This run uses the IHP SG13G2 PDK with a modified .lib file. The gates' delay, capacitance and power values were changed, so the results differ from those of the original IHP SG13G2. The other PDK files (.lef, .gds, wire RC) are unchanged.

[config.mk]
export PLATFORM = ihp-sg13g2
export DESIGN_NAME = mux4_rr_arbiter
export DESIGN_NICKNAME = d
export VERILOG_FILES = /design/src/rtl/mux4_rr_arbiter.sv
export SDC_FILE = /design/constraint.sdc
export NUM_CORES = 1
export LEC_CHECK = 0
export BUFFER_PORTS_ARGS = -buffer_cell sg13g2_buf_4
export CAP_MARGIN = 40
export CORE_ASPECT_RATIO = 1.1
export CORE_MARGIN = 25
export CORE_UTILIZATION = 46
export DETAILED_ROUTE_END_ITERATION = 8
export LIB_FILES = /design/modified/sg13g2_stdcell_typ_1p20V_25C.lib
export PLACE_DENSITY_LB_ADDON = 0.25
export SLEW_MARGIN = 15
export SYNTH_ARGS = -nofsm -noshare
export SYNTH_HDL_FRONTEND = slang
export SYNTH_HIERARCHICAL = 1
export SYNTH_SLANG_ARGS = --single-unit
[constraint.sdc]
create_clock -name clk -period 1.2 [get_ports clk]
set_input_delay 0.06 -clock clk [delete_from_list [all_inputs] [get_ports clk]]
set_output_delay 0.06 -clock clk [all_outputs]
set_load 0.005 [all_outputs]
[src/rtl/mux4_rr_arbiter.sv]
// Round-robin arbiter for four requesters sharing one 4:1 M-bit mux datapath.
// Each tenure is capped at MAX_HOLD cycles while another requester is waiting.

module mux_4NtoN #(
  parameter int N = 4
) (
  input  logic [N-1:0] I0,
  input  logic [N-1:0] I1,
  input  logic [N-1:0] I2,
  input  logic [N-1:0] I3,
  input  logic [1:0]   S,
  output logic [N-1:0] O
);

  // 4:1 data select
  always_comb begin
    O = {N{1'b0}};
    case (S)
      2'd0:    O = I0;
      2'd1:    O = I1;
      2'd2:    O = I2;
      2'd3:    O = I3;
      default: O = {N{1'b0}};
    endcase
  end

endmodule

module mux4_rr_arbiter #(
  parameter int M        = 4,
  parameter int MAX_HOLD = 4
) (
  input  logic         clk,
  input  logic         rst,
  input  logic [3:0]   REQ,
  input  logic [M-1:0] I0,
  input  logic [M-1:0] I1,
  input  logic [M-1:0] I2,
  input  logic [M-1:0] I3,
  output logic [3:0]   GNT,
  output logic [1:0]   S,
  output logic         VALID,
  output logic [M-1:0] O
);

  localparam int CW = $clog2(MAX_HOLD) + 1;
  localparam logic [CW-1:0] HOLD_LAST = CW'(MAX_HOLD - 1);

  typedef enum logic {IDLE = 1'b0, GRANT = 1'b1} state_t;

  state_t        state_r;
  logic [1:0]    ptr_r;
  logic [CW-1:0] cnt_r;

  logic [3:0]    own_oh_s;
  logic [3:0]    others_s;
  logic [1:0]    idle_pick_s;
  logic [1:0]    sw_pick_s;
  logic          hold_s;
  logic [M-1:0]  mux_o_s;

  function automatic logic [3:0] onehot(input logic [1:0] idx);
    logic [3:0] v;
    case (idx)
      2'd0:    v = 4'b0001;
      2'd1:    v = 4'b0010;
      2'd2:    v = 4'b0100;
      2'd3:    v = 4'b1000;
      default: v = 4'b0000;
    endcase
    return v;
  endfunction

  // First set bit of mask, searching upward from start with wrap-around.
  function automatic logic [1:0] pick(input logic [3:0] mask, input logic [1:0] start);
    logic [1:0] res;
    logic [1:0] idx;
    logic       found;
    res   = start;
    found = 1'b0;
    for (int i = 0; i < 4; i++) begin
      idx = start + 2'(i);
      if (!found && mask[idx]) begin
        res   = idx;
        found = 1'b1;
      end
    end
    return res;
  endfunction

  assign own_oh_s    = onehot(S);
  assign others_s    = REQ & ~own_oh_s;
  assign idle_pick_s = pick(REQ, ptr_r);
  assign sw_pick_s   = pick(others_s, S + 2'd1);
  assign hold_s      = REQ[S] && (cnt_r < HOLD_LAST);

  // Arbitration state, tenure counter and registered grant outputs
  always_ff @(posedge clk) begin
    if (rst) begin
      state_r <= IDLE;
      ptr_r   <= 2'd0;
      cnt_r   <= {CW{1'b0}};
      GNT     <= 4'b0000;
      S       <= 2'd0;
      VALID   <= 1'b0;
    end else begin
      case (state_r)
        IDLE: begin
          if (REQ != 4'b0000) begin
            GNT     <= onehot(idle_pick_s);
            S       <= idle_pick_s;
            VALID   <= 1'b1;
            cnt_r   <= {CW{1'b0}};
            state_r <= GRANT;
          end
        end
        GRANT: begin
          if (hold_s) begin
            cnt_r <= cnt_r + CW'(1);
          end else begin
            ptr_r <= S + 2'd1;
            cnt_r <= {CW{1'b0}};
            if (others_s != 4'b0000) begin
              GNT <= onehot(sw_pick_s);
              S   <= sw_pick_s;
            end else if (!REQ[S]) begin
              // Owner gone and nobody waiting: S keeps the last owner.
              GNT     <= 4'b0000;
              VALID   <= 1'b0;
              state_r <= IDLE;
            end
          end
        end
        default: begin
          state_r <= IDLE;
          GNT     <= 4'b0000;
          VALID   <= 1'b0;
          cnt_r   <= {CW{1'b0}};
        end
      endcase
    end
  end

  mux_4NtoN #(.N(M)) u_mux (
    .I0 (I0),
    .I1 (I1),
    .I2 (I2),
    .I3 (I3),
    .S  (S),
    .O  (mux_o_s)
  );

  assign O = VALID ? mux_o_s : {M{1'b0}};

endmodule

[ihp-sg13g2_excerpts/config.mk]
# Some lines of ihp-sg13g2/config.mk
# A value set with ?= is a default, which the design's own settings replace.
export DONT_USE_CELLS += \
sg13g2_lgcp_1 \
sg13g2_sighold \
sg13g2_slgcp_1 \
sg13g2_dfrbp_2
export IO_PLACER_V ?= Metal2
export IO_PLACER_H ?= Metal3
export MIN_ROUTING_LAYER    ?= Metal2
export MAX_ROUTING_LAYER    ?= Metal5
[ihp-sg13g2_excerpts/tech.lef]
# Some lines of ihp-sg13g2/lef/sg13g2_tech.lef
LAYER Metal1
  TYPE ROUTING ;
  DIRECTION HORIZONTAL ;
  PITCH 0.42 ;
  WIDTH 0.16 ;
END Metal1
LAYER Metal2
  TYPE ROUTING ;
  DIRECTION VERTICAL ;
  PITCH 0.48 ;
  WIDTH 0.20 ;
END Metal2
LAYER Metal3
  TYPE ROUTING ;
  DIRECTION HORIZONTAL ;
  PITCH 0.42 ;
  WIDTH 0.20 ;
END Metal3
LAYER Metal4
  TYPE ROUTING ;
  DIRECTION VERTICAL ;
  PITCH 0.48 ;
  WIDTH 0.20 ;
END Metal4
LAYER Metal5
  TYPE ROUTING ;
  DIRECTION HORIZONTAL ;
  PITCH 0.42 ;
  WIDTH 0.20 ;
END Metal5
# Some lines of ihp-sg13g2/lef/sg13g2_stdcell.lef
SITE CoreSite
  CLASS CORE ;
  SIZE 0.48 BY 3.78 ;
END CoreSite
[ihp-sg13g2_excerpts/setRC.tcl]
# Some lines of ihp-sg13g2/setRC.tcl
# Resistance in kohm and capacitance in pF, per um of wire. Final timing uses extracted values instead.
set_layer_rc -layer Metal2 -resistance 2.53519E-03 -capacitance 1.69121E-04
set_layer_rc -layer Metal3 -resistance 1.54329E-03 -capacitance 1.82832E-04
set_layer_rc -layer Metal4 -resistance 6.31424E-04 -capacitance 1.66454E-04
set_layer_rc -layer Metal5 -resistance 6.84051E-04 -capacitance 8.57431E-05
set_wire_rc -signal -resistance 2.07259E-03 -capacitance 1.73072E-04
set_wire_rc -clock -resistance 2.48603E-03 -capacitance 1.44812E-04
[ihp-sg13g2_excerpts/modified/cells.lib]
/* Modified .lib (not the original IHP SG13G2 values) */
/* An excerpt, not the whole library; the values are the modified ones that the flow read. It holds,
   for a selection of cell families, the type with the most instances after synthesis (run 1). It
   also covers part of the worst setup path after layout (run 1). Delay tables are given for some
   arcs of that path, cut to the rows and columns near its slews and loads. Where several tables fit
   an arc's edges, the slowest sets its delay; tables that set no delay on this path are left out.
   Further tables are examples, with their first few index points only. Everything else is left out.
   */
/* /design/modified/sg13g2_stdcell_typ_1p20V_25C.lib (modified) */
library (sg13g2_stdcell_typ_1p20V_25C) {
  delay_model : table_lookup;
  capacitive_load_unit (1,pf);
  leakage_power_unit : "1pW";
  time_unit : "1ns";
  voltage_unit : "1V";
  nom_voltage : 1.2;
  power_lut_template (POWER_7x7ds1) {
    variable_1 : input_transition_time;
    variable_2 : total_output_net_capacitance;
  }
  lu_table_template (TIMING_DELAY_7x7ds1) {
    variable_1 : input_net_transition;
    variable_2 : total_output_net_capacitance;
  }
  power_lut_template (passive_POWER_7x1ds1) {
    variable_1 : input_transition_time;
  }
  cell (sg13g2_a21oi_1) {
    area : 9.072;
    cell_leakage_power : 125.925;
    pin (Y) {
      direction : "output";
      function : "!((A1*A2)+B1)";
      max_capacitance : 0.3;
    }
    pin (A1) {
      direction : "input";
      capacitance : 0.00204947;
    }
    pin (A2) {
      direction : "input";
      capacitance : 0.00207365;
    }
    pin (B1) {
      direction : "input";
      capacitance : 0.00195724;
    }
  }
  cell (sg13g2_a21oi_2) {
    area : 14.5152;
    pin (Y) {
      direction : "output";
      function : "!((A1*A2)+B1)";
      max_capacitance : 0.6;
      timing () {
        related_pin : "B1";
        timing_sense : negative_unate;
        timing_type : combinational;
        when : "(A1 * !A2)";
        cell_fall (TIMING_DELAY_7x7ds1) {
          index_1 ("0.0186, 0.0966");
          index_2 ("0.001, 0.0468");
          values ( \
            "0.021243, 0.0783444", \
            "0.0418301, 0.127187" \
          );
        }
      }
    }
    pin (A1) {
      direction : "input";
      capacitance : 0.00395287;
    }
    pin (A2) {
      direction : "input";
      capacitance : 0.00413459;
    }
    pin (B1) {
      direction : "input";
      capacitance : 0.00383527;
    }
  }
  cell (sg13g2_a221oi_1) {
    area : 14.5152;
    pin (Y) {
      direction : "output";
      function : "!((A1*A2)+(B1*B2)+C1)";
      max_capacitance : 0.3;
      timing () {
        related_pin : "C1";
        timing_sense : negative_unate;
        timing_type : combinational;
        when : "(!A1 * !A2 * B1 * !B2)";
        cell_fall (TIMING_DELAY_7x7ds1) {
          index_1 ("0.0186, 0.0966, 0.174");
          index_2 ("0.001, 0.0234, 0.039");
          values ( \
            "0.0266761, 0.0812586, 0.118006", \
            "0.053261, 0.130637, 0.170327", \
            "0.0676207, 0.167848, 0.214249" \
          );
        }
      }
    }
    pin (A1) {
      direction : "input";
      capacitance : 0.00201725;
    }
    pin (A2) {
      direction : "input";
      capacitance : 0.00204168;
    }
    pin (B1) {
      direction : "input";
      capacitance : 0.00198868;
    }
    pin (B2) {
      direction : "input";
      capacitance : 0.002054;
    }
    pin (C1) {
      direction : "input";
      capacitance : 0.00194201;
    }
  }
  cell (sg13g2_a22oi_1) {
    area : 10.8486;
    pin (Y) {
      direction : "output";
      function : "!((A1*A2)+(B1*B2))";
      max_capacitance : 0.3;
      timing () {
        related_pin : "A2";
        timing_sense : negative_unate;
        timing_type : combinational;
        when : "(A1 * B1)";
        cell_rise (TIMING_DELAY_7x7ds1) {
          index_1 ("0.0186, 0.0966");
          index_2 ("0.001, 0.0234, 0.039");
          values ( \
            "0.0650749, 0.2037, 0.298541", \
            "0.0969234, 0.239508, 0.334935" \
          );
        }
      }
    }
    pin (A1) {
      direction : "input";
      capacitance : 0.00211045;
    }
    pin (A2) {
      direction : "input";
      capacitance : 0.00210507;
    }
    pin (B1) {
      direction : "input";
      capacitance : 0.00206575;
    }
    pin (B2) {
      direction : "input";
      capacitance : 0.00205047;
    }
  }
  cell (sg13g2_and2_1) {
    area : 9.072;
    cell_leakage_power : 189.902;
    pin (X) {
      direction : "output";
      function : "(A*B)";
      max_capacitance : 0.3;
      timing () {
        related_pin : "A";
        timing_sense : positive_unate;
        timing_type : combinational;
        cell_rise (TIMING_DELAY_7x7ds1) {
          index_1 ("0.0186, 0.0966");
          index_2 ("0.001, 0.0234");
          values ( \
            "0.0742532, 0.151292", \
            "0.110306, 0.188434" \
          );
        }
      }
    }
    pin (A) {
      direction : "input";
      capacitance : 0.00254256;
    }
    pin (B) {
      direction : "input";
      capacitance : 0.00253612;
    }
  }
  cell (sg13g2_buf_1) {
    area : 7.2576;
    pin (X) {
      direction : "output";
      function : "A";
      max_capacitance : 0.3;
      timing () {
        related_pin : "A";
        timing_sense : positive_unate;
        timing_type : combinational;
        cell_rise (TIMING_DELAY_7x7ds1) {
          index_1 ("0.0966, 0.174");
          index_2 ("0.001, 0.0234");
          values ( \
            "0.0921015, 0.165643", \
            "0.115205, 0.189565" \
          );
        }
      }
    }
    pin (A) {
      direction : "input";
      capacitance : 0.00156174;
    }
  }
  cell (sg13g2_buf_8) {
    area : 23.5872;
    cell_leakage_power : 768.886;
    pin (X) {
      direction : "output";
      function : "A";
      max_capacitance : 2.4;
    }
    pin (A) {
      direction : "input";
      capacitance : 0.00591039;
    }
  }
  cell (sg13g2_dfrbpq_1) {
    area : 48.9888;
    cell_leakage_power : 607.514;
    pin (Q) {
      direction : "output";
      function : "IQ";
      max_capacitance : 0.3;
    }
    pin (CLK) {
      direction : "input";
      capacitance : 0.00199417;
      internal_power () {
        rise_power (passive_POWER_7x1ds1) {
          index_1 ("0.0186, 0.0966");
          values ( \
            "0.0113782, 0.0109803" \
          );
        }
      }
    }
    pin (D) {
      direction : "input";
      capacitance : 0.00102213;
    }
    pin (RESET_B) {
      direction : "input";
      capacitance : 0.0036624;
    }
    ff (IQ,IQN) {
      clear : "RESET_B'";
      clocked_on : "CLK";
      next_state : "D";
    }
  }
  cell (sg13g2_dfrbpq_2) {
    area : 50.8032;
    pin (Q) {
      direction : "output";
      function : "IQ";
      max_capacitance : 0.6;
      timing () {
        related_pin : "CLK";
        timing_sense : non_unate;
        timing_type : rising_edge;
        cell_rise (TIMING_DELAY_7x7ds1) {
          index_1 ("0.0186, 0.0966");
          index_2 ("0.001, 0.0468");
          values ( \
            "0.159105, 0.227283", \
            "0.194777, 0.262946" \
          );
        }
      }
    }
    pin (CLK) {
      direction : "input";
      capacitance : 0.00200092;
    }
    pin (D) {
      direction : "input";
      capacitance : 0.00102476;
    }
    pin (RESET_B) {
      direction : "input";
      capacitance : 0.00369412;
    }
    ff (IQ,IQN) {
      clear : "RESET_B'";
      clocked_on : "CLK";
      next_state : "D";
    }
  }
  cell (sg13g2_inv_1) {
    area : 5.4432;
    cell_leakage_power : 53.5527;
    pin (Y) {
      direction : "output";
      function : "!(A)";
      max_capacitance : 0.3;
      timing () {
        related_pin : "A";
        timing_sense : negative_unate;
        timing_type : combinational;
        cell_rise (TIMING_DELAY_7x7ds1) {
          index_1 ("0.0186, 0.0966, 0.174");
          index_2 ("0.001, 0.0234");
          values ( \
            "0.0178913, 0.0738603", \
            "0.0346551, 0.11082", \
            "0.0430296, 0.140096" \
          );
        }
      }
    }
    pin (A) {
      direction : "input";
      capacitance : 0.00272408;
    }
  }
  cell (sg13g2_mux2_1) {
    area : 18.144;
    pin (X) {
      direction : "output";
      function : "(!S*A0)+(S*A1)";
      max_capacitance : 0.3;
      timing () {
        related_pin : "S";
        timing_sense : negative_unate;
        timing_type : combinational;
        when : "(A0 * !A1)";
        cell_fall (TIMING_DELAY_7x7ds1) {
          index_1 ("0.0186, 0.0966, 0.174");
          index_2 ("0.001, 0.0234");
          values ( \
            "0.173259, 0.255855", \
            "0.21499, 0.297496", \
            "0.241582, 0.323941" \
          );
        }
      }
    }
    pin (A0) {
      direction : "input";
      capacitance : 0.00280836;
    }
    pin (A1) {
      direction : "input";
      capacitance : 0.00291346;
    }
    pin (S) {
      direction : "input";
      capacitance : 0.00510081;
    }
  }
  cell (sg13g2_mux4_1) {
    area : 38.1024;
    cell_leakage_power : 348.731;
    pin (X) {
      direction : "output";
      function : "(A0*(!S0*!S1))+(A1*(S0*!S1))+(A2*(!S0*S1))+(A3*(S0*S1))";
      max_capacitance : 0.3;
      internal_power () {
        related_pin : "S1";
        rise_power (POWER_7x7ds1) {
          index_1 ("0.0186, 0.0966");
          index_2 ("0.001, 0.0234, 0.039");
          values ( \
            "0.00699028, 0.00727153, 0.00731449", \
            "0.00726608, 0.00760673, 0.00762911" \
          );
        }
      }
    }
    pin (A0) {
      direction : "input";
      capacitance : 0.00281022;
    }
    pin (A1) {
      direction : "input";
      capacitance : 0.00278734;
    }
    pin (A2) {
      direction : "input";
      capacitance : 0.00280886;
    }
    pin (A3) {
      direction : "input";
      capacitance : 0.00287124;
    }
    pin (S0) {
      direction : "input";
      capacitance : 0.00833127;
    }
    pin (S1) {
      direction : "input";
      capacitance : 0.00506823;
    }
  }
  cell (sg13g2_nand2b_1) {
    area : 9.072;
    cell_leakage_power : 120.901;
    pin (Y) {
      direction : "output";
      function : "!(!A_N*B)";
      max_capacitance : 0.3;
      timing () {
        related_pin : "A_N";
        timing_sense : positive_unate;
        timing_type : combinational;
        cell_rise (TIMING_DELAY_7x7ds1) {
          index_1 ("0.0186, 0.0966, 0.174");
          index_2 ("0.001, 0.0234");
          values ( \
            "0.0546944, 0.123441", \
            "0.0897132, 0.159059", \
            "0.111799, 0.181779" \
          );
        }
      }
    }
    pin (A_N) {
      direction : "input";
      capacitance : 0.0017489;
    }
    pin (B) {
      direction : "input";
      capacitance : 0.00235979;
    }
  }
  cell (sg13g2_nor2_1) {
    area : 7.2576;
    cell_leakage_power : 116.093;
    pin (Y) {
      direction : "output";
      function : "!(A+B)";
      max_capacitance : 0.3;
      internal_power () {
        related_pin : "B";
        rise_power (POWER_7x7ds1) {
          index_1 ("0.0186, 0.0966, 0.174");
          index_2 ("0.001, 0.0234");
          values ( \
            "0.00231879, 0.0027525", \
            "0.0022322, 0.00248956", \
            "0.00239216, 0.0024666" \
          );
        }
      }
    }
    pin (A) {
      direction : "input";
      capacitance : 0.00285824;
    }
    pin (B) {
      direction : "input";
      capacitance : 0.00274392;
    }
  }
  cell (sg13g2_nor4_2) {
    area : 21.7728;
    pin (Y) {
      direction : "output";
      function : "!(A+B+C+D)";
      max_capacitance : 0.6;
      timing () {
        related_pin : "D";
        timing_sense : negative_unate;
        timing_type : combinational;
        cell_rise (TIMING_DELAY_7x7ds1) {
          index_1 ("0.0186, 0.0966, 0.174");
          index_2 ("0.001, 0.0468, 0.078");
          values ( \
            "0.0597753, 0.326317, 0.50364", \
            "0.0830757, 0.35091, 0.528918", \
            "0.100234, 0.377123, 0.554958" \
          );
        }
      }
    }
    pin (A) {
      direction : "input";
      capacitance : 0.00541335;
    }
    pin (B) {
      direction : "input";
      capacitance : 0.00537413;
    }
    pin (C) {
      direction : "input";
      capacitance : 0.00533174;
    }
    pin (D) {
      direction : "input";
      capacitance : 0.00520193;
    }
  }
  cell (sg13g2_o21ai_1) {
    area : 9.072;
    cell_leakage_power : 112.71;
    pin (Y) {
      direction : "output";
      function : "!((A1+A2)*B1)";
      max_capacitance : 0.3;
      timing () {
        related_pin : "A1";
        timing_sense : negative_unate;
        timing_type : combinational;
        cell_rise (TIMING_DELAY_7x7ds1) {
          index_1 ("0.0186, 0.0966");
          index_2 ("0.001, 0.0234");
          values ( \
            "0.0761993, 0.254935", \
            "0.108697, 0.291876" \
          );
        }
      }
    }
    pin (A1) {
      direction : "input";
      capacitance : 0.0032704;
    }
    pin (A2) {
      direction : "input";
      capacitance : 0.00324038;
    }
    pin (B1) {
      direction : "input";
      capacitance : 0.00311334;
    }
  }
  cell (sg13g2_or2_1) {
    area : 9.072;
    cell_leakage_power : 88.4691;
    pin (X) {
      direction : "output";
      function : "(A+B)";
      max_capacitance : 0.3;
      timing () {
        related_pin : "A";
        timing_sense : positive_unate;
        timing_type : combinational;
        cell_rise (TIMING_DELAY_7x7ds1) {
          index_1 ("0.0186, 0.0966, 0.174");
          index_2 ("0.001, 0.0234, 0.039");
          values ( \
            "0.0715857, 0.155373, 0.210533", \
            "0.118784, 0.203236, 0.258463", \
            "0.149221, 0.234777, 0.289952" \
          );
        }
      }
    }
    pin (A) {
      direction : "input";
      capacitance : 0.00224656;
    }
    pin (B) {
      direction : "input";
      capacitance : 0.00209038;
    }
  }
  cell (sg13g2_tiehi) {
    area : 7.2576;
    cell_leakage_power : 77.8086;
    pin (L_HI) {
      direction : "output";
      function : "1";
    }
  }
}
(results with the modified .lib)
# --- The excerpt's cells in the synthesized netlist (run 1) ---
synth_cells_by_type:
  columns: ["lib_cell", "n", "area_um2"]
  rows:
  - ["nor2_1", 15, 108.9]
  - ["dfrbpq_1", 12, 587.9]
  - ["and2_1", 11, 99.8]
  - ["inv_1", 9, 49.0]
  - ["a21oi_1", 7, 63.5]
  - ["a221oi_1", 6, 87.1]
  - ["nand2b_1", 6, 54.4]
  - ["mux4_1", 5, 190.5]
  - ["a22oi_1", 5, 54.2]
  - ["o21ai_1", 5, 45.4]
  - ["buf_8", 3, 70.8]
  - ["a21oi_2", 3, 43.5]
  - ["buf_1", 3, 21.8]
  - ["mux2_1", 2, 36.3]
  - ["or2_1", 2, 18.1]
  - ["tiehi", 1, 7.3]
  - ["other types (16)", 41, 499.0]
  - ["total", 136, 2037.4]

# --- Worst setup path after layout (run 1), arc by arc ---
# With extracted wires. A load is pins plus wire; the timer also models wire resistance, so a delay can differ from the table's value at that load.
layout_launch:
  path_kind: "flip-flop to flip-flop"
  launch_clk_at_ns: 0.1709
layout_arcs:
  columns: ["lib_cell", "arc", "edge_in_out", "input_wire_delay_ns", "in_slew_ns", "fanout", "load_cap_pF", "cell_delay_ns"]
  rows:
  - ["dfrbpq_2", "CLK to Q", "rise to rise", 0.0000, 0.0631, 4, 0.0269, 0.2179]
  - ["mux2_1", "S to X", "rise to fall", 0.0001, 0.0625, 1, 0.0070, 0.2188]
  - ["nor4_2", "D to Y", "fall to rise", 0.0001, 0.0565, 1, 0.0030, 0.0827]
  - ["a221oi_1", "C1 to Y", "rise to fall", 0.0000, 0.0870, 2, 0.0058, 0.0661]
  - ["a22oi_1", "A2 to Y", "fall to rise", 0.0000, 0.0948, 3, 0.0101, 0.1543]
  - ["buf_1", "A to X", "rise to rise", 0.0001, 0.1291, 1, 0.0057, 0.1173]
  - ["a21oi_2", "B1 to Y", "rise to fall", 0.0001, 0.0402, 1, 0.0047, 0.0321]
  - ["a221oi_1", "B1 to Y", "fall to rise", 0.0001, 0.0750, 1, 0.0030, 0.1412]
layout_capture:
  arrival_time_ns: 1.2017
  required_ns: 1.2336
  setup_slack_ns: 0.0318

(results with the modified .lib)
==> flow_metrics.env, run 1 <==
export IMPL_drv_max_cap_violation_count=0
export IMPL_clock_skew_final_ns=0.005527
export IMPL_routed_wire_length_per_instance_um=23.36
export IMPL_clock_root_buffer="sg13g2_buf_2"
export IMPL_worst_r2r_endpoint="GNT[0]"
export IMPL_holdPathEnd="S[0]"
export IMPL_stdcell_count=199
export IMPL_synth_warn=4
export IMPL_final_layout_size_suffix_gt1_frac=0.2915
export IMPL_cts_sinks=12
export IMPL_die_h_um=119.8
export IMPL_areaGrowthSynthToFinish_pct=30.99
export IMPL_hold_path_startpoint="rst"
export IMPL_grt_max_degree=9
export IMPL_worstHoldPathCells=2
export IMPL_ffs_latches_synth=12
export IMPL_initial_utilization=0.4763
export IMPL_startpoint_of_the_most_critical_register_to_register_path="S[0]"
export IMPL_worst_endpoint_arrival_ns=1.20
export IMPL_die_area_um2=13590
export IMPL_ant_nets=0
export IMPL_floorplan_rows=18
export IMPL_grt_first_pass_wirelength_um=7228
export IMPL_number_of_well_taps=0
export IMPL_ioPinCount=33
export IMPL_multi_input_gate_area_um2=1212
export IMPL_route_final_wire_length_um=4649
export IMPL_clock_latency_ns=0.17
export IMPL_crit_path_max_incr_delay_ns=0.22
export IMPL_netlist_instances=136
export IMPL_seq_area_um2=591.5
export IMPL_setup_viol=0
export IMPL_buffer_ports_inserted=32
export IMPL_cts_tree="built"
export IMPL_clock_fmax_mhz=856.1
export IMPL_worst_path_max_fanout=4
export IMPL_clk_path_buf_depth=2
export IMPL_synth_seq_area_share=0.2885
export IMPL_synthesis_area_per_instance_um2=14.98
export IMPL_number_of_antenna_violations_at_the_first_check_in_global_routing=0
export IMPL_timing_setup_critical_path_class="flop to flop"
export IMPL_cp_cell_sequence="mux2_1, nor4_2, a221oi_1, a22oi_1, buf_1, a21oi_2, a221oi_1"
export IMPL_hold_buffers=0
export IMPL_timing_critical_path_required_ns=1.23
export IMPL_startpoint_type="flop"
export IMPL_detail_route_first_pass_iterations=4
export IMPL_finalNetCount=223
export IMPL_globalRouteOverflowTotal=0
export IMPL_remaining_design_rule_violation_count=0
export IMPL_core_region_area_um2=4278
export IMPL_drt_iter0_drc=111
export IMPL_detail_route_vias_per_cell=6.050
export IMPL_final_slew_violations=0
export IMPL_slowest_stage="sg13g2_dfrbpq_2"
export IMPL_cts_clock_pin_slew_for_the_worst_setup_and_hold_paths_ns=0.06
export IMPL_place_detailed_instances=191
export IMPL_rsz_0062_raised_after_global_routing="yes"
export IMPL_worst_pin_slew_ns=0.2542
export IMPL_netlist_cell_type_count=32
export IMPL_vdd_ir_drop_max_mv=3.934
export IMPL_setup_reg_to_reg_worst_slack_ns=0.03
export IMPL_slew_headroom=0.8986
export IMPL_hold_class="input port to flop"
export IMPL_die_width_um=113.5
export IMPL_layout_core_utilization=0.6238
export IMPL_final_hold_worst_slack_ns=0.05031
export IMPL_gp_congestion=0.6293
export IMPL_grt_pass1_vias=1189
export IMPL_timing_final_hold_violations=0
export IMPL_route_vias_total=1204
export IMPL_detailed_place_hpwl_um=3831
export IMPL_final_period_demand_of_the_worst_path_ns=1.168
export IMPL_h_tree_depth_reported_by_cts=1
export IMPL_worst_r2r_path_depth=7
export IMPL_power_density_nw_per_um2=424.7
export IMPL_setup_tns_final_ns=0
export IMPL_static_leakage_power_nw=150.7
export IMPL_gr_usage_all_layers=0.04662
export IMPL_area_of_the_mapped_netlist_um2=2038
export IMPL_number_of_max_fanout_violations_in_the_final_report=0
export IMPL_insertedDiodeCount=0
export IMPL_n_fill_cell=227
export IMPL_final_min_period_over_clock_period=0.9735
export IMPL_cp_capture_type="flop"
export IMPL_numCtsBuffers=3
export IMPL_run_status="complete, no violations"
export IMPL_worst_path_most_repeated_cell="sg13g2_a221oi_1"
[cells in the mapped netlist (all sizes together)]
library cell   n  area share
o21ai          5       0.022
nor2          15       0.053
nand3b         2       0.012
or2            2      0.0089
buf           11        0.11
a21o           2       0.012
nor4           1      0.0053
and3           2       0.012
nand4          1      0.0053
dfrbpq        12        0.29
a22oi          5       0.027
and2          11       0.049
nor3          13       0.065
mux2           2       0.018
nand2          6       0.023
tiehi          1      0.0036
a21oi         10       0.053
mux4           5       0.094
nor2b          6       0.027
and4           1      0.0071
a221oi         6       0.043
nand2b         7       0.034
inv            9       0.024
nand3          1      0.0045
[state kept, by name, summed over array words and instances, names as in the netlist]
name,flops
state_r,1
VALID,1
ptr_r,2
S,2
cnt_r,2
GNT,4
[critical path, delay by kind of cell, from the launching register on]
kind / cells / cell delay, ns
compound gates: 4 / 0.39
simple gates: 1 / 0.08
mux: 1 / 0.22
flops: 1 / 0.22
buf+inv: 1 / 0.12
[metal layers]
layer   wire (µm)  vias up  track usage
Metal1          -      609            -
Metal2       2305      565       0.1083
Metal3       2267       30      0.08092
Metal4         76        0            0
Metal5          0        -            0
[final cells by class]
class,count,area share
multi-input cells,103,0.4541
repair buffers,60,0.2631
tie cells,12,0.03263
flip-flops and latches,12,0.2216
clock buffers,3,0.01020
inverters,9,0.01835
[per-stage QoR]
| step | setup slack, ns | cell area, µm² | power [W] |
|---|---|---|---|
| after floorplan | 0.02604 | 2117 | 0.0008887 |
| after global placement | 0.01061 | 2529 | 0.0009861 |
| after detailed placement | -0.03104 | 2529 | 0.0009933 |
| after CTS | 0.002059 | 2569 | 0.001103 |
| after global routing | -0.1005 | 2669 | 0.001195 |
| final | 0.03185 | 2669 | 0.001134 |
[cells in the final DEF (no fill, tap or decap), drive strengths merged, types with 6 or more instances in the layout]
| master | n |
|---|---|
| inv | 9 |
| nor2b | 6 |
| dfrbpq | 12 |
| nand2 | 6 |
| nor3 | 13 |
| nor2 | 15 |
| a221oi | 6 |
| and2 | 11 |
| a21oi | 10 |
| buf | 63 |
| tiehi | 12 |
| nand2b | 7 |
[timing repair]
action                                  4_1_cts  5_1_grt
setup buffers                                 0        5
pin swaps                                     0       10
endpoints found under the setup margin        8       10
gates resized for setup                       5       12
[how the worst max path moves through the flow]
stage	startpoint	end	slack, ns	cells after the start
floorplan	S[0]	GNT[1]	0.03	7
global placement	S[0]	GNT[1]	0.01	8
detailed placement	S[0]	GNT[1]	-0.03	8
CTS	S[0]	O[2]	0.002	5
global route	S[0]	GNT[2]	-0.10	7
finish	S[0]	GNT[0]	0.03	7
[cells by family (layout without fill, tap and decap cells)]
family	count (synthesis)	after routing	share of synthesized area
DFF	12	12	0.2885
muxes	7	7	0.1113
other	1	12	0.003562
buffers and inverters	20	72	0.1327
and+or+nand+nor	68	68	0.3072
AOI/OAI and AO/OA	28	28	0.1566
[power breakdown]
| part | internal, W | switching [W] |
|---|---|---|
| clock network | 0.0000451 | 0.0000615 |
| registers | 0.000609 | 0.0000261 |
| logic | 0.000221 | 0.000171 |
Power figures use the tool's default switching activity.
==> run 2, diff against run 1 <==
--- a/config.mk
+++ b/config.mk
@@ -8,7 +8,7 @@
 export BUFFER_PORTS_ARGS = -buffer_cell sg13g2_buf_4
 export CAP_MARGIN = 40
 export CORE_ASPECT_RATIO = 1.1
-export CORE_MARGIN = 25
+export CORE_MARGIN = 17
 export CORE_UTILIZATION = 46
 export DETAILED_ROUTE_END_ITERATION = 8
 export LIB_FILES = /design/modified/sg13g2_stdcell_typ_1p20V_25C.lib
(results with the modified .lib)
==> flow_metrics.env, run 2 (same netlist as run 1, synthesis figures left out) <==
export IMPL_route_vias_total=1117
export IMPL_detail_route_vias_per_cell=5.758
export IMPL_clock_skew_final_ns=0.003871
export IMPL_buffer_ports_inserted=32
export IMPL_die_width_um=97.46
export IMPL_hold_class="input port to flop"
export IMPL_gp_congestion=0.4626
export IMPL_holdPathEnd="VALID"
export IMPL_cts_clock_pin_slew_for_the_worst_setup_and_hold_paths_ns=0.06
export IMPL_worst_endpoint_arrival_ns=1.20
export IMPL_initial_utilization=0.5043
export IMPL_routed_wire_length_per_instance_um=21.69
export IMPL_timing_critical_path_buf_inv=1
export IMPL_worst_path_most_repeated_cell="sg13g2_a221oi_1"
export IMPL_grt_max_degree=9
export IMPL_n_fill_cell=212
export IMPL_core_region_area_um2=4041
export IMPL_worstHoldPathCells=2
export IMPL_slew_headroom=0.9056
export IMPL_clock_fmax_mhz=866.1
export IMPL_most_common_layout_cells="sg13g2_buf_4, sg13g2_nor2_1, sg13g2_buf_1, sg13g2_tiehi"
export IMPL_drv_max_cap_violation_count=0
export IMPL_detail_route_first_pass_iterations=4
export IMPL_rsz_0062_raised_after_global_routing="yes"
export IMPL_cts_tree="built"
export IMPL_finalNetCount=218
export IMPL_clk_path_buf_depth=2
export IMPL_globalRouteOverflowTotal=0
export IMPL_final_slew_violations=0
export IMPL_areaGrowthSynthToFinish_pct=28.85
export IMPL_clock_latency_ns=0.17
export IMPL_total_power_w=0.001120
export IMPL_numCtsBuffers=3
export IMPL_number_of_well_taps=0
export IMPL_cts_sinks=12
export IMPL_number_of_antenna_violations_at_the_first_check_in_global_routing=0
export IMPL_layout_cells_most_common="sg13g2_buf_4"
export IMPL_startpoint_of_the_most_critical_register_to_register_path="S[0]"
export IMPL_hold_path_startpoint="rst"
export IMPL_worst_pin_slew_ns=0.2367
export IMPL_power_density_nw_per_um2=426.7
export IMPL_worst_r2r_path_depth=7
export IMPL_die_h_um=103.8
export IMPL_vdd_ir_drop_max_mv=2.623
export IMPL_setup_viol=0
export IMPL_detailed_place_hpwl_um=3587
export IMPL_ioPinCount=33
export IMPL_slowest_stage="sg13g2_dfrbpq_2"
export IMPL_h_tree_depth_reported_by_cts=1
export IMPL_worst_path_max_fanout=8
export IMPL_static_leakage_power_nw=134.2
export IMPL_timing_final_hold_violations=0
export IMPL_timing_setup_critical_path_class="flop to flop"
export IMPL_run_status="complete, no violations"
export IMPL_final_layout_size_suffix_gt1_frac=0.2732
export IMPL_worst_r2r_endpoint="GNT[0]"
export IMPL_route_final_wire_length_um=4207
export IMPL_crit_path_max_incr_delay_ns=0.22
export IMPL_cp_capture_type="flop"
export IMPL_final_min_period_over_clock_period=0.9622
export IMPL_startpoint_type="flop"
export IMPL_grt_pass1_vias=1096
export IMPL_clock_root_buffer="sg13g2_buf_2"
export IMPL_die_area_um2=10120
export IMPL_number_of_max_fanout_violations_in_the_final_report=0
export IMPL_timing_critical_path_required_ns=1.25
export IMPL_floorplan_rows=17
export IMPL_largest_register_ffs=4
export IMPL_crit_family="compound AO/OA/AOI/OAI gates"
export IMPL_final_period_demand_of_the_worst_path_ns=1.155
export IMPL_drt_iter0_drc=72
export IMPL_insertedDiodeCount=0
export IMPL_setup_reg_to_reg_worst_slack_ns=0.05
export IMPL_ant_nets=0
export IMPL_grt_first_pass_wirelength_um=6897
export IMPL_cp_cell_sequence="mux2_1, nor4_1, a221oi_1, a22oi_1, buf_8, a21oi_2, a221oi_1"
export IMPL_setup_tns_final_ns=0
export IMPL_top_register="GNT"
export IMPL_remaining_design_rule_violation_count=0
export IMPL_gr_usage_all_layers=0.06226
-- run 2: what timing repair did --
action,CTS,global route
pin swaps,0,4
gates resized for setup,6,6
hold buffers,0,0
endpoints found under the hold margin,0,0
setup endpoints to repair,5,10
setup buffers,0,2
-- run 2: worst max-delay path by stage --
| stage | from | endpoint | slack, ns | cells past startpoint |
|---|---|---|---|---|
| after floorplan | S[0] | GNT[1] | 0.03 | 7 |
| after global placement | S[0] | GNT[2] | 0.04 | 7 |
| after detailed placement | S[0] | GNT[2] | -0.008 | 7 |
| after CTS | S[0] | O[0] | 0.01 | 6 |
| after global routing | S[0] | GNT[0] | -0.03 | 7 |
| final | S[0] | GNT[0] | 0.05 | 7 |
-- run 2: area by class of cell --
type                            count  area (µm²)  area share
Tie cell                           12       87.09     0.03317
Clock buffer                        3       27.22     0.01037
Multi-Input combinational cell    103        1176      0.4478
Inverter                            9       48.99     0.01866
Timing Repair Buffer               55       694.9      0.2647
Sequential cell                    12       591.5      0.2253
-- run 2: per-layer routing --
layer   wire length (µm)  GRT usage  vias up
Metal2              2270     0.1645      487
Metal4                91          0        0
Metal1                 -          -      599
Metal5                 0          0        -
Metal3              1845    0.09314       31
-- run 2: report_power, final --
part / internal (W) / switching (W)
Combinational: 0.000220 / 0.000160
Sequential: 0.000609 / 0.0000251
Clock: 0.0000450 / 0.0000608
Total: 0.000875 / 0.000246
-- run 2: metrics by stage --
step	setup WS [ns]	util	cells	area (µm²)	hold slack [ns]
global route	-0.03432	0.6498	194	2625	0.01248
detailed placement	-0.007843	0.6255	190	2527	0.2221
CTS	0.009918	0.6408	193	2589	0.02551
finish	0.04539	0.6498	194	2625	0.03541
floorplan	0.02604	-	147	2117	0.1147
global placement	0.03766	0.6255	190	2527	0.2254
==> run 3, diff against run 2 <==
--- a/config.mk
+++ b/config.mk
@@ -8,9 +8,10 @@
 export BUFFER_PORTS_ARGS = -buffer_cell sg13g2_buf_4
 export CAP_MARGIN = 40
 export CORE_ASPECT_RATIO = 1.1
-export CORE_MARGIN = 17
+export CORE_MARGIN = 22
 export CORE_UTILIZATION = 46
 export DETAILED_ROUTE_END_ITERATION = 8
+export HOLD_SLACK_MARGIN = 0.15
 export LIB_FILES = /design/modified/sg13g2_stdcell_typ_1p20V_25C.lib
 export PLACE_DENSITY_LB_ADDON = 0.25
 export SLEW_MARGIN = 15
(results with the modified .lib)
==> flow_metrics.env, run 3 (same netlist as run 1, synthesis figures left out) <==
export IMPL_final_period_demand_of_the_worst_path_ns=1.197
export IMPL_holdPathEnd="GNT[3]"
export IMPL_finalNetCount=223
export IMPL_routed_wire_length_per_instance_um=23.51
export IMPL_final_layout_size_suffix_gt1_frac=0.2764
export IMPL_slowest_stage="sg13g2_mux4_1"
export IMPL_hold_path_startpoint="GNT[3]"
export IMPL_route_vias_total=1172
export IMPL_route_final_wire_length_um=4679
export IMPL_detail_route_vias_per_cell=5.889
export IMPL_worst_path_most_repeated_cell="sg13g2_buf_8"
export IMPL_worst_r2r_endpoint="GNT[0]"
export IMPL_setup_tns_final_ns=0
export IMPL_clock_latency_ns=0.17
export IMPL_worst_pin_slew_ns=0.2189
export IMPL_final_setup_worst_slack_ns=0.002970
export IMPL_cts_tree="built"
export IMPL_detailed_place_hpwl_um=3731
export IMPL_cts_sinks=12
export IMPL_cts_clock_pin_slew_for_the_worst_setup_and_hold_paths_ns=0.07
export IMPL_final_slew_violations=0
export IMPL_grt_first_pass_wirelength_um=6969
export IMPL_ioPinCount=33
export IMPL_most_common_layout_cells="sg13g2_buf_4, sg13g2_buf_1, sg13g2_nor2_1, sg13g2_tiehi"
export IMPL_timing_final_hold_violations=0
export IMPL_grt_max_degree=9
export IMPL_static_leakage_power_nw=152.5
export IMPL_number_of_max_fanout_violations_in_the_final_report=0
export IMPL_multi_input_gate_area_um2=1198
export IMPL_seq_area_um2=589.7
export IMPL_vdd_ir_drop_max_mv=2.849
export IMPL_grt_pass1_vias=1105
export IMPL_die_h_um=113.8
export IMPL_layout_cells_most_common="sg13g2_buf_4"
export IMPL_clock_fmax_mhz=835.4
export IMPL_timing_critical_path_required_ns=1.24
export IMPL_clock_skew_final_ns=0.004341
export IMPL_timing_setup_critical_path_class="flop to flop"
export IMPL_number_of_antenna_violations_at_the_first_check_in_global_routing=0
export IMPL_setup_reg_to_reg_worst_slack_ns=0.003
export IMPL_run_status="complete, no violations"
export IMPL_core_region_area_um2=4311
export IMPL_number_of_well_taps=0
export IMPL_drt_iter0_drc=168
export IMPL_insertedDiodeCount=0
export IMPL_clock_root_buffer="sg13g2_buf_2"
export IMPL_globalRouteOverflowTotal=0
export IMPL_worst_endpoint_arrival_ns=1.24
export IMPL_top_register="GNT"
export IMPL_initial_utilization=0.4726
export IMPL_buffer_ports_inserted=32
export IMPL_gr_usage_all_layers=0.05271
export IMPL_worstHoldPathCells=2
export IMPL_h_tree_depth_reported_by_cts=1
export IMPL_die_area_um2=12230
export IMPL_n_fill_cell=227
export IMPL_remaining_design_rule_violation_count=0
export IMPL_cp_cell_sequence="buf_8, mux4_1, nand2_2, a22oi_1, buf_8, a21oi_2, a221oi_1"
export IMPL_startpoint_type="flop"
export IMPL_setup_viol=0
export IMPL_ant_nets=0
export IMPL_cp_capture_type="flop"
export IMPL_hold_class="flop to flop"
export IMPL_areaGrowthSynthToFinish_pct=32.32
export IMPL_worst_path_max_fanout=8
export IMPL_startpoint_of_the_most_critical_register_to_register_path="S[0]"
export IMPL_largest_register_ffs=4
export IMPL_power_density_nw_per_um2=422.7
export IMPL_detail_route_first_pass_iterations=4
export IMPL_crit_path_max_incr_delay_ns=0.30
export IMPL_place_ws_ns=0.01123
export IMPL_rsz_0062_raised_after_global_routing="yes"
export IMPL_slew_headroom=0.9127
export IMPL_final_min_period_over_clock_period=0.9975
export IMPL_clk_path_buf_depth=2
export IMPL_gp_congestion=0.5451
export IMPL_numCtsBuffers=3
export IMPL_drv_max_cap_violation_count=0
export IMPL_die_width_um=107.5
export IMPL_floorplan_rows=18
export IMPL_worst_r2r_path_depth=7
==> run 3: cell count changes in the layout (fill, tap and decap cells not counted), moves of 2 or more <==
cell and delta:
sg13g2_buf_1 +2, sg13g2_buf_2 +2, sg13g2_dlygate4sd3_1 +2, sg13g2_nor3_1 -2
sg13g2_nor3_2 +2
==> run 3: what timing repair did <==
item | in CTS | in global routing
cloned | 0 | 0
setup buffers | 1 | 5
endpoints found under the setup margin | 5 | 10
resized for setup | 3 | 9
hold buffers | 2 | 0
hold endpoints to repair | 6 | 0
pin swaps | 1 | 7
==> run 3: metal layers <==
layer | wire [µm] | global-route usage | vias to the layer above
Metal5 | 0 | 0 | -
Metal4 | 206 | 0 | 0
Metal3 | 2118 | 0.08021 | 40
Metal2 | 2355 | 0.1379 | 526
Metal1 | - | - | 606
==> run 3: worst max path at each step <==
stage,slack (ns),endpoint,start,depth (start not counted)
global placement,0.03,GNT[2],S[0],7
global route,-0.07,GNT[0],S[0],7
detailed placement,0.01,GNT[2],S[0],7
floorplan,0.03,GNT[1],S[0],7
CTS,0.009,GNT[2],S[0],8
finish,0.003,GNT[0],S[0],7
==> run 3: critical path: cells and delay by family (launching register included) <==
kind	cells	cell delay, ns
buf+inv	2	0.22
mux	1	0.30
flops	1	0.21
simple gates	1	0.07
compound gates	3	0.28
==> run 3: power by group <==
group          internal [W]  switching (W)
Sequential         0.000607      0.0000252
Clock             0.0000452      0.0000663
Combinational      0.000228       0.000168
==> run 3: through the flow <==
step	util	cells	hold slack (ns)	power (W)	cell area (µm²)
floorplan	-	147	0.1147	0.0008887	2117
global placement	0.5821	188	0.2230	0.0009821	2509
detailed placement	0.5821	188	0.2245	0.0009902	2509
CTS	0.5993	194	0.2900	0.001106	2584
global route	0.6254	199	0.2978	0.001198	2696
finish	0.6254	199	0.2871	0.001140	2696
==> run 3: final cells by class <==
class	count	share of cell area
Multi-Input combinational cell	103	0.4441
Inverter	9	0.01817
Sequential cell	12	0.2187
Clock buffer	3	0.01009
Tie cell	12	0.03230
Timing Repair Buffer	60	0.2766
